[src/rtl/pc_sequencer_pkg.sv]
// Shared definitions for the program-counter sequencer: branch mode encodings
// and default widths used by pc_sequencer and its return-address stack.
package pc_sequencer_pkg;

  localparam int PC_W_DEF      = 12;
  localparam int LABEL_W_DEF   = 26;
  localparam int RAS_DEPTH_DEF = 4;
  localparam int RESET_PC_DEF  = 0;

  typedef enum logic [1:0] {
    BR_ABS  = 2'b00,
    BR_REL  = 2'b01,
    BR_CALL = 2'b10,
    BR_RET  = 2'b11
  } br_mode_e;

  // Entry count needs one extra bit so a full stack is distinguishable from empty.
  function automatic int ras_depth_w(input int depth);
    return $clog2(depth) + 1;
  endfunction

endpackage

[src/rtl/pc_ras.sv]
// Return-address stack: pointer-based LIFO without wrap. Only the entry count
// is reset; storage is left uninitialised and is only read below the count.
module pc_ras
  import pc_sequencer_pkg::*;
#(
  parameter int DATA_W = PC_W_DEF,
  parameter int DEPTH  = RAS_DEPTH_DEF,
  localparam int AW    = $clog2(DEPTH),
  localparam int DW    = ras_depth_w(DEPTH)
) (
  input  logic              i_clk,
  input  logic              i_rst_n,
  input  logic              i_push,
  input  logic              i_pop,
  input  logic [DATA_W-1:0] i_data,
  output logic [DATA_W-1:0] o_top,
  output logic [DW-1:0]     o_depth,
  output logic              o_full,
  output logic              o_empty
);

  logic [DATA_W-1:0] r_mem [DEPTH];
  logic [DW-1:0]     r_depth;
  logic [AW-1:0]     w_top_idx;
  logic              w_do_push;
  logic              w_do_pop;

  assign o_full    = (r_depth == DW'(DEPTH));
  assign o_empty   = (r_depth == '0);
  assign o_depth   = r_depth;
  assign w_do_push = i_push && !o_full;
  assign w_do_pop  = i_pop && !o_empty;

  // Low bits of a full count are zero, so subtracting one still lands on DEPTH-1.
  assign w_top_idx = r_depth[AW-1:0] - AW'(1);
  assign o_top     = r_mem[w_top_idx];

  always_ff @(posedge i_clk or negedge i_rst_n) begin
    if (!i_rst_n) begin
      r_depth <= '0;
    end else if (w_do_push) begin
      r_depth <= r_depth + DW'(1);
    end else if (w_do_pop) begin
      r_depth <= r_depth - DW'(1);
    end
  end

  always_ff @(posedge i_clk) begin
    if (w_do_push) begin
      r_mem[r_depth[AW-1:0]] <= i_data;
    end
  end

endmodule

[src/rtl/pc_sequencer.sv]
// Program-counter sequencer: increment, absolute/relative jumps, call/return
// through pc_ras, with stall priority and registered overflow/underflow pulses.
module pc_sequencer
  import pc_sequencer_pkg::*;
#(
  parameter int          PC_W      = PC_W_DEF,
  parameter int          LABEL_W   = LABEL_W_DEF,
  parameter int          RAS_DEPTH = RAS_DEPTH_DEF,
  parameter int unsigned RESET_PC  = RESET_PC_DEF
) (
  input  logic                       clk,
  input  logic                       rst,
  input  logic                       stall,
  input  logic                       isBranch,
  input  logic [1:0]                 br_mode,
  input  logic [LABEL_W-1:0]         label,
  output logic [PC_W-1:0]            pc,
  output logic                       ras_empty,
  output logic                       ras_full,
  output logic [$clog2(RAS_DEPTH):0] ras_depth,
  output logic                       ras_ovf,
  output logic                       ras_unf
);

  logic [PC_W-1:0] r_pc;
  logic            r_ovf;
  logic            r_unf;

  logic [PC_W-1:0] w_pc_inc;
  logic [PC_W-1:0] w_target;
  logic [PC_W-1:0] w_pc_next;
  logic [PC_W-1:0] w_top;
  logic            w_push;
  logic            w_pop;
  logic            w_full;
  logic            w_empty;
  logic            w_ovf_next;
  logic            w_unf_next;

  assign w_pc_inc = r_pc + PC_W'(1);
  assign w_target = label[PC_W-1:0];

  // Upper label bits carry no meaning for a PC_W-wide target.
  generate
    if (LABEL_W > PC_W) begin : g_label_hi
      logic w_unused_label_hi;
      assign w_unused_label_hi = ^label[LABEL_W-1:PC_W];
    end
  endgenerate

  pc_ras #(
    .DATA_W (PC_W),
    .DEPTH  (RAS_DEPTH)
  ) u_ras (
    .i_clk   (clk),
    .i_rst_n (rst),
    .i_push  (w_push),
    .i_pop   (w_pop),
    .i_data  (w_pc_inc),
    .o_top   (w_top),
    .o_depth (ras_depth),
    .o_full  (w_full),
    .o_empty (w_empty)
  );

  always_comb begin
    w_pc_next  = w_pc_inc;
    w_push     = 1'b0;
    w_pop      = 1'b0;
    w_ovf_next = 1'b0;
    w_unf_next = 1'b0;
    if (stall) begin
      w_pc_next = r_pc;
    end else if (isBranch) begin
      case (br_mode_e'(br_mode))
        BR_ABS: w_pc_next = w_target;
        // Two's-complement add of the low label bits is the signed offset mod 2^PC_W.
        BR_REL: w_pc_next = r_pc + w_target;
        BR_CALL: begin
          w_pc_next  = w_target;
          w_push     = !w_full;
          w_ovf_next = w_full;
        end
        BR_RET: begin
          if (w_empty) begin
            w_unf_next = 1'b1;
          end else begin
            w_pop     = 1'b1;
            w_pc_next = w_top;
          end
        end
        default: w_pc_next = w_pc_inc;
      endcase
    end
  end

  always_ff @(posedge clk or negedge rst) begin
    if (!rst) begin
      r_pc  <= PC_W'(RESET_PC);
      r_ovf <= 1'b0;
      r_unf <= 1'b0;
    end else begin
      r_pc  <= w_pc_next;
      r_ovf <= w_ovf_next;
      r_unf <= w_unf_next;
    end
  end

  assign pc        = r_pc;
  assign ras_full  = w_full;
  assign ras_empty = w_empty;
  assign ras_ovf   = r_ovf;
  assign ras_unf   = r_unf;

endmodule
[config.mk]
export PLATFORM = asap7
export DESIGN_NAME = pc_sequencer
export DESIGN_NICKNAME = d
export VERILOG_FILES = /design/src/rtl/pc_sequencer_pkg.sv /design/src/rtl/pc_ras.sv /design/src/rtl/pc_sequencer.sv
export SDC_FILE = /design/constraint.sdc
export NUM_CORES = 1
export LEC_CHECK = 0
export BUFFER_PORTS_ARGS = -buffer_cell BUFx3_ASAP7_75t_R
export CORE_MARGIN = 1.2
export CORE_UTILIZATION = 40
export CORNER = BC
export DETAILED_ROUTE_END_ITERATION = 8
export PLACE_DENSITY = 0.65
export REMOVE_ABC_BUFFERS = 1
export SETUP_SLACK_MARGIN = 15.0
export SLEW_MARGIN = 20
export SYNTH_ARGS = -nofsm -noshare
export SYNTH_HDL_FRONTEND = slang
export SYNTH_HIERARCHICAL = 1
export SYNTH_MINIMUM_KEEP_SIZE = 0
export SYNTH_SLANG_ARGS = --single-unit
[constraint.sdc]
# times in ps, capacitances in fF
create_clock -name clk -period 305 [get_ports clk]
set_input_delay 15.25 -clock clk [delete_from_list [all_inputs] [get_ports clk]]
set_output_delay 15.25 -clock clk [all_outputs]
set_load 0.5 [all_outputs]
==> results.md, run 1 <==
- WP buf/inv: 0
- Worst Hold Depth: 3
- CTS max path bufs: 2
- Slew @ Worst Pin: 93.12 ps
- Clock root cell: BUFx4
- Detail Route Antenna Nets: 0
- Post-DR vias/cell: 7.400
- Syn_area_per_cell: 0.1230 um^2
- Pint: 1185 uW
- FILL cells: 769
- HP Class: in2reg
- WHS: 3.972 ps
- Detailed Routing Iterations Pass 1: 3
- Simple-Gate Fraction of Synth Area: 22.18%
- Clock latency on the worst-skew pair: 47 ps
- Post-synth top area share: 22.58%
- Sw Pwr: 664.9 uW
- Yosys top cell by area: DFFHQNx1
- Largest family of logic cells by synthesized area: compound AO/OA/AOI/OAI gates
- Critical Path RT: 348 ps
- First-pass GRT wire length: 2.218 mm
- TritonCTS Buffers: 9
- Area Growth Syn to Fin: 11.29%
- Drt wl/cell: 2.181 um
- Vias: 4773
- Pin count of the biggest net entering global routing: 55
- Setup violators final: 0
- 1st-iter DRT viols: 118
- Critical path's largest stage delay: 49 ps
- Clock share of power: 14.0%
- Worst clock skew: 3.036 ps
- Distinct cell type count after synthesis: 40
- Tot GR Track Use: 7.758%
- Pins Over Slew Limit: 0
- # rows: 45
- Post-synth top flop: DFFHQNx1
- Post-synthesis cell count: 504
- Power share of the combinational group: 50.8%
- Grt M2 use: 17.48%
- Switching share of power: 35.95%
- Adder-Cell Fraction of Synth Area: 1.811%
- Pwr dens: 26810 mW/mm^2
- Most repeated library cell on the critical path: OR5x1
- Yosys warnings: 33
- Highest Clock Rate: 3.697 GHz
- CP delay by family, top: simple AND/OR/NAND/NOR gates
- Routability cong.: 0.5530
- Area contributors post-synth: DFFHQNx1 (23%), AO21x1 (11%), DFFASRHQNx1 (10%)
- Min Tclk post-route: 270.5 ps
- Seq pwr share: 35.2%
- Static Leak: 0.04033 uW
- Yosys reg bits: 65
- Final hold violation count: 0
- Complex-gate fraction of the synthesized area: 26.20%
- Layout Nets: 584
- Layout cell share with drive strength beyond 1: 31.89%
- M4 Use GR: 1.878%
- Crit start category: flip-flop
- Die Wd: 14.85 um
- Most instantiated cells after synthesis: AO21x1 (77), INVx1 (69), DFFHQNx1 (48)
- Grt peak-use layer: M2
- Critical Path Sink Type: flip-flop
- Critical path class: reg2reg
- Number of global-route vias before repair: 4336
- Ports: 51
- Xor and xnor area share after synthesis: 6.773%
- Cell area after synthesis: 61.99 um^2
- CP max-delay cell: DFFASRHQNx1
- Die Ht: 14.85 um
- Status: completed
- R2R cell count: 7
- Max-Cap Viols: 0
- Max-slew headroom at the worst pin: 70.90%
- DIE AREA: 220.5 um^2
- CTS Sinks: 65
- Detailed Place HPWL: 1.001 mm
- Multi-input logic area: 35.31 um^2
- FFs w/ async S/R, synth: 26.15%
- RSZ-0062 raised after global routing: no
- Core box area: 150.2 um^2
- Fin crit share: 88.68%
- M3 global-route usage: 16.22%
- Clock slew at reported path FFs: 17 ps
- VDD IR max: 6.196 mV
- CP Depth: 7
- CP Max Fanout: 6
- Register area: 20.44 um^2
- Buffers on Ports: 36
- Gr ovfl total: 0
- Initial Util: 41.26%
- Cells after DPL: 621
- Post-CTS sizing: 0
- Post-Layout Cell Count: 645
- WP data arrival: 313 ps
- DR DRC count: 0
- Count leader, synth: AO21x1
- Routed wire length: 1.407 mm
- Number of H-tree levels: 3
- CTS tree: built
- ANT cells: 0
- Worst path cell trace: OR4x2, OR5x1, OR3x2, AND2x4, AO221x1, OR5x1, OA211x2
- Seq/Total Area, Yosys: 32.97%
## cells by family (layout without fill, tap and decap cells)
| kind of cell | count (synthesis) | after routing |
|---|---|---|
| simple gates | 146 | 146 |
| xor+xnor | 26 | 26 |
| other cells | 2 | 17 |
| flops | 65 | 65 |
| compound gates | 151 | 151 |
| buf+inv | 106 | 142 |
| fa+ha+maj | 8 | 8 |
## layout make-up
cell class | instances | share of cell area [%]
clock buffers | 14 | 2.578
clock inverters | 1 | 0.1057
inverters | 71 | 4.544
multi-input cells | 331 | 51.18
flip-flops and latches | 65 | 29.63
well taps | 90 | 3.804
tie cells | 17 | 1.078
repair buffers | 56 | 7.079
## tightest hold or removal path, cell delays in order
cell and delay (ps):
BUFx3 13, AND3x1 19, AND3x1 16
## path summary, 6_finish.rpt
path | startpoint | to | slack (ps)
setup / recovery | pc[3] | pc[9] | 35
hold / removal | br_mode[0] | ras_unf | 4
setup reg to reg | pc[3] | pc[9] | 35
hold reg to reg | u_ras/r_mem[2][8] | u_ras/r_mem[2][8] | 45
max in group asynchronous | rst | pc[2] | 280
min in group asynchronous | rst | pc[11] | 7
## registers in the layout, indices dropped and copies added, names as in the netlist
signal and count:
ras_ovf 1, pc 12, u_ras/o_depth 3, u_ras/r_mem 48, ras_unf 1
## cell usage in the layout (no fill, tap or decap), types with 2 or more instances in the layout
cell / count
BUFx6f: 2
BUFx4: 9
OAI21x1: 3
AO22x1: 7
NAND2x1: 22
INVx2: 2
OR5x1: 2
NOR2x1: 31
XNOR2x1: 2
AO21x1: 77
OR4x1: 16
DFFHQNx1: 48
AND3x1: 9
MAJx2: 7
OA211x2: 21
AO222x2: 8
AOI21x1: 2
INVx1: 69
XOR2x2: 6
BUFx4f: 3
OA21x2: 17
OR3x1: 9
BUFx2: 10
DFFASRHQNx1: 17
AND2x2: 16
XNOR2x2: 18
AND4x1: 30
BUFx3: 45
AO221x1: 13
OR2x2: 6
TIEHIx1: 17
## repair_timing
action,4_1_cts,5_1_grt
endpoints found under the hold margin,25,0
setup buffers,0,0
hold buffers,9,0
## routing by layer
metal	part of all wire [%]	wire (um)
M3	51	724
M5	1.6	23
M4	7.7	109
M2	39	549
M7	0	0
M6	0	0
## power by group through the flow
stage          registers, uW  clock network, uW  logic (uW)
3_3_place_gp             661                  0         925
4_1_cts                  651                261         940
3_5_place_dp             662                  0         932
2_1_floorplan            731                  0         707
6_report                 651                259         940
5_1_grt                  658                270         981
## per-stage QoR
stage                     util, %  TNS, ps  total power (uW)  worst slack [ps]  cell area [um^2]
final                       45.92        0              1850             34.53             68.99
after global routing        45.92        0              1909             29.30             68.99
after CTS                   45.92        0              1852             35.29             68.99
after detailed placement    44.25        0              1595             36.88             66.48
after global placement      44.25        0              1586             36.18             66.48
after floorplan                 -    -8422              1438            -161.9             59.63
Power figures use the tool's default switching activity.
==> run 2, diff against run 1 <==
- CORE_UTILIZATION: 40 -> 35
- PLACE_DENSITY: 0.65 -> 0.59
==> results.md, run 2 (synthesized netlist as in run 1, its figures left out) <==
- Number of H-tree levels: 3 (unchanged)
- Clock slew at reported path FFs: 16 ps (about the same)
- M3 routed WL: 661 um (-8.7%)
- Post-DR vias/cell: 7.284 (-1.6%)
- CP Max Fanout: 6 (unchanged)
- Wire length on M4: 118 um (+8.3%)
- Most frequent cells in the layout: AO21x1 (77), INVx1 (70), BUFx3 (50), DFFHQNx1 (48), NOR2x1 (31)
- Max-slew headroom at the worst pin: 70.57% (-0.33 points)
- Clock latency on the worst-skew pair: 46 ps (about the same)
- Initial Util: 36.16% (-5.1 points)
- First-pass GRT wire length: 2.249 mm (+1.4%)
- Status: completed
- Pin count of the biggest net entering global routing: 43 (-22%)
- Buffers on Ports: 36 (unchanged)
- # rows: 48 (+6.7%)
- Die Ht: 15.71 um (+5.8%)
- CTS max path bufs: 2 (unchanged)
- DP Area: 66.95 um^2 (+0.70%)
- DR DRC count: 0 (unchanged)
- Layout Nets: 588 (+0.68%)
- Ports: 51 (unchanged)
- CTS tree: built
- Min Tclk post-route: 276.3 ps (+5.783 ps)
- Most common cell after layout, fill and taps aside: AO21x1
- Setup violators final: 0 (unchanged)
- Drt wl/cell: 2.151 um (-1.4%)
- Crit start category: flip-flop
- CP startpoint: pc[0]
- WP data arrival: 318 ps (+4 ps)
- Worst flop-to-flop path startpoint: pc[0]
- ANT cells: 0 (unchanged)
- Hold Startpoint: label[3]
- Final hold violation count: 0 (unchanged)
- Multi-input logic area: 35.31 um^2 (unchanged)
- DIE AREA: 246.7 um^2 (+12%)
- Tot GR Track Use: 7.114% (-0.64 points)
- Routed wire length: 1.411 mm (+0.28%)
- Worst hold endpoint: pc[3]
- RSZ-0062 raised after global routing: no
- Routability cong.: 0.5612 (+1.5%)
- Die Wd: 15.71 um (+5.8%)
- CTS Sinks: 65 (unchanged)
- Worst Hold Depth: 3 (unchanged)
- Pins Over Slew Limit: 0 (unchanged)
- Detail Route Antenna Nets: 0 (unchanged)
- Number of global-route vias before repair: 4393 (+1.3%)
- Clock root cell: BUFx4
- TritonCTS Buffers: 9 (unchanged)
- Critical Path RT: 346 ps (-2 ps)
- 1st-iter DRT viols: 143 (+21%)
- Worst clock skew: 2.496 ps (-0.5406 ps)
- Static Leak: 0.04038 uW (+0.12%)
- Worst reg2reg setup slack: 29 ps (-6 ps)
- VDD IR max: 5.459 mV (-12%)
- Detailed Place HPWL: 1.013 mm (+1.1%)
- R2R cell count: 7 (unchanged)
- Register area: 20.44 um^2 (unchanged)
- Core box area: 171.5 um^2 (+14%)
- FILL cells: 879 (+14%)
- Critical Path Sink Type: flip-flop
- Vias: 4778 (+0.10%)
- Area Growth Syn to Fin: 11.78%
- Final instance area: 69.30 um^2 (+0.44%)
- Worst reg2reg endpoint: pc[9]
- Detailed Routing Iterations Pass 1: 4 (+1)
- # Post-CTS Setup Buffers: 0 (unchanged)
- Max-Cap Viols: 0 (unchanged)
- Fin crit share: 90.57% (+1.9 points)
- Highest Clock Rate: 3.620 GHz (-2.1%)
- Gr ovfl total: 0 (unchanged)
- Layout cell share with drive strength beyond 1: 32.32% (+0.43 points)
- Slew @ Worst Pin: 94.16 ps (+1.040 ps)
- Pwr dens: 26450 mW/mm^2 (-1.3%)
- HP Class: in2reg
- Critical path class: reg2reg
- Util after Layout: 40.42% (-5.5 points)
- Max FFs per register: 48 (unchanged)
- M2 wire length: 601 um (+9.5%)
run 2: cell count changes in the layout (fill, tap and decap cells not counted):
cell and delta:
INVx1 +1, BUFx12 +1, BUFx24 -1, BUFx6f -1, BUFx3 +5
run 2: worst max-delay path by stage:
| stage | to | slack (ps) | depth (start not counted) |
|---|---|---|---|
| 2_1_floorplan | u_ras/r_mem[2][0] | -162 | 7 |
| 3_3_place_gp | pc[9] | 36 | 7 |
| 6_report | pc[9] | 29 | 7 |
| 3_5_place_dp | pc[9] | 34 | 7 |
| 4_1_cts | pc[9] | 30 | 7 |
| 5_1_grt | pc[9] | 23 | 7 |
run 2: routing by layer:
metal	GRT usage (%)	share of wire [%]
M7	0	0
M6	0	0
M5	2.012	2.1
M4	1.709	8.4
M3	13.57	47
M2	17.30	43
run 2: per-stage QoR:
| step | setup WS (ps) | instances | hold WS [ps] | setup TNS, ps | power, uW |
|---|---|---|---|---|---|
| 3_5_place_dp | 33.89 | 631 | 18.85 | 0 | 1599 |
| 2_1_floorplan | -161.9 | 484 | -1.654 | -8422 | 1438 |
| 3_3_place_gp | 35.95 | 631 | 18.87 | 0 | 1590 |
| 4_1_cts | 29.50 | 656 | 1.794 | 0 | 1838 |
| 5_1_grt | 23.07 | 656 | 1.187 | 0 | 1902 |
| 6_report | 28.75 | 656 | 3.954 | 0 | 1833 |
run 2: repair_timing:
action,4_1_cts,5_1_grt
hold buffers,9,0
setup endpoints to repair,0,0
endpoints found under the hold margin,25,0
resized for setup,0,0
run 2: critical path, stage by stage, from the launching register on:
cell and delay (ps):
DFFASRHQNx1 51, OR4x2 43, OR5x1 45, OR3x2 32, AND2x4 19, AO221x1 22, OR5x1 32, OA211x2 26
run 2: cell type report:
cell class / count / share of cell area (%)
clock buffers: 14 / 2.272
clock inverters: 2 / 0.1683
tie cells: 17 / 1.073
multi-input cells: 331 / 50.96
repair buffers: 60 / 7.469
well taps: 96 / 4.040
flip-flops and latches: 65 / 29.50
inverters: 71 / 4.523
run 2: power breakdown:
group / total [uW] / internal [uW] / switching (uW)
combinational: 948 / 487 / 461
sequential: 647 / 558 / 88.8
clock: 238 / 122 / 116
==> run 3, diff against run 2 <==
- ABC_CLOCK_PERIOD_IN_PS: default -> 305
- CORE_UTILIZATION: 35 -> 30
- PLACE_DENSITY: 0.59 -> 0.53
==> results.md, run 3 (synthesized netlist as in run 1, its figures left out) <==
- Status: completed
- Layout Nets: 583 (-0.85%)
- Most repeated library cell on the critical path: OR5x1
- TritonCTS Buffers: 9 (unchanged)
- Die Wd: 16.78 um (+6.8%)
- Max FFs per register: 48 (unchanged)
- # Post-CTS Setup Buffers: 0 (unchanged)
- R2R cell count: 7 (unchanged)
- Tot GR Track Use: 6.284% (-0.83 points)
- # rows: 52 (+8.3%)
- Worst reg2reg setup slack: 21 ps (-8 ps)
- CTS tree: built
- Max-Cap Viols: 0 (unchanged)
- Critical path's largest stage delay: 57 ps (+6 ps)
- Fin Setup TNS: 0 ps (unchanged)
- Post-route setup slack: 20.91 ps (-7.839 ps)
- ANT cells: 0 (unchanged)
- Slew @ Worst Pin: 147.7 ps (+53.51 ps)
- VDD IR max: 4.729 mV (-13%)
- Critical path class: reg2reg
- Area Growth Syn to Fin: 11.17%
- Critical Path Sink Type: flip-flop
- DIE AREA: 281.4 um^2 (+14%)
- Layout cell share with drive strength beyond 1: 31.59% (-0.73 points)
- HP Class: in2reg
- RSZ-0062 raised after global routing: no
- Max-slew headroom at the worst pin: 53.85% (-17 points)
- Worst reg2reg endpoint: pc[9]
- Static Leak: 0.03984 uW (-1.4%)
- Dpl ws: 25.53 ps (-8.365 ps)
- Vias: 4803 (+0.52%)
- Clock latency on the worst-skew pair: 47 ps (about the same)
- Die Ht: 16.78 um (+6.8%)
- 1st-iter DRT viols: 191 (+34%)
- Min Tclk post-route: 284.1 ps (+7.839 ps)
- Core box area: 200.9 um^2 (+17%)
- Post-DR vias/cell: 7.299 (+0.22%)
- Drt wl/cell: 2.204 um (+2.5%)
- Most frequent cells in the layout: AO21x1 (77), INVx1 (70), DFFHQNx1 (48), BUFx3 (44), NOR2x1 (31)
- Highest Clock Rate: 3.520 GHz (-2.8%)
- Fin crit share: 93.14% (+2.6 points)
- DR DRC count: 0 (unchanged)
- CTS Sinks: 65 (unchanged)
- CP Max Fanout: 6 (unchanged)
- Most common cell after layout, fill and taps aside: AO21x1
- Pwr dens: 26220 mW/mm^2 (-0.87%)
- Critical Path RT: 348 ps (about the same)
- CP startpoint: pc[1]
- Worst path cell trace: OR4x2, OR5x1, OR3x2, AND2x4, AO221x1, OR5x1, OA211x2
- Detail Route Antenna Nets: 0 (unchanged)
- Routed wire length: 1.450 mm (+2.8%)
- Detailed Place HPWL: 1.035 mm (+2.1%)
- Post-CTS sizing: 0 (unchanged)
- Clock slew at reported path FFs: 17 ps (about the same)
- Worst clock skew: 3.215 ps (+0.7192 ps)
- Initial Util: 30.86% (-5.3 points)
- Crit start category: flip-flop
- Gr ovfl total: 0 (unchanged)
- Routability cong.: 0.5366 (-4.4%)
- CP max-delay cell: DFFASRHQNx1
- Pin count of the biggest net entering global routing: 79 (+84%)
- Number of H-tree levels: 3 (unchanged)
- Buffers on Ports: 36 (unchanged)
- Setup violators final: 0 (unchanged)
- FILL cells: 979 (+11%)
- Detailed Routing Iterations Pass 1: 4 (unchanged)
- Final hold violation count: 0 (unchanged)
- WP data arrival: 327 ps (+9 ps)
- First-pass GRT wire length: 2.271 mm (+0.98%)
- Worst flop-to-flop path startpoint: pc[1]
- Pins Over Slew Limit: 0 (unchanged)
- Number of global-route vias before repair: 4340 (-1.2%)
- Ports: 51 (unchanged)
- Clock root cell: BUFx4
- Crit path to: pc[9]
- CTS max path bufs: 2 (unchanged)
[run 3: area by class of cell]
cell class	instances	area (um^2)	share of cell area, %
timing repair buffer	55	4.797	6.960
sequential	65	20.44	29.66
inverter	71	3.135	4.548
tie	17	0.7436	1.079
clock inverter	3	0.1895	0.2750
multi-input combinational	331	35.31	51.24
clock buffer	12	1.268	1.840
tap	104	3.033	4.400
[run 3: worst max-delay path, delay by kind of cell, from the launching register on]
| kind | cells | cell delay, ps |
|---|---|---|
| and+or+nand+nor | 5 | 172 |
| DFF | 1 | 57 |
| AOI/OAI and AO/OA | 2 | 48 |
[run 3: timing repair]
item	4_1_cts	5_1_grt
endpoints found under the setup margin	0	0
endpoints found under the hold margin	25	0
hold buffers	9	0
[run 3: metal layers]
metal | wire, um | vias up | global-route usage, %
M7 | 0 | - | 0
M4 | 112 | 33 | 1.857
M3 | 705 | 232 | 12.17
M6 | 0 | 0 | 0
M5 | 23 | 0 | 1.351
M2 | 609 | 2698 | 15.22
M1 | - | 1840 | -
[run 3: where the power goes]
part | switching, uW | total (uW) | internal [uW]
Clock | 118 | 216 | 97.9
Sequential | 94.4 | 652 | 558
Combinational | 455 | 939 | 484
Total | 667 | 1810 | 1140
[run 3: worst min-delay path by stage]
stage | slack [ps] | start | cells past startpoint | to
after floorplan | -2 | rst | 0 | pc[0]
after global placement | 19 | rst | 1 | pc[0]
after detailed placement | 19 | rst | 1 | pc[3]
after CTS | 1 | label[3] | 3 | pc[3]
after global routing | 0.4 | label[3] | 3 | pc[3]
final | 3 | label[3] | 3 | pc[3]
[run 3: metrics by stage]
step / std cells / cell area, um^2 / power, uW / hold WS (ps) / util, %
5_1_grt: 658 / 68.92 / 1874 / 0.3876 / 34.30
2_1_floorplan: 484 / 59.63 / 1438 / -1.654 / -
4_1_cts: 658 / 68.92 / 1812 / 1.414 / 34.30
3_5_place_dp: 634 / 66.81 / 1596 / 18.82 / 33.25
6_report: 658 / 68.92 / 1807 / 2.983 / 34.30
3_3_place_gp: 634 / 66.81 / 1589 / 18.83 / 33.25
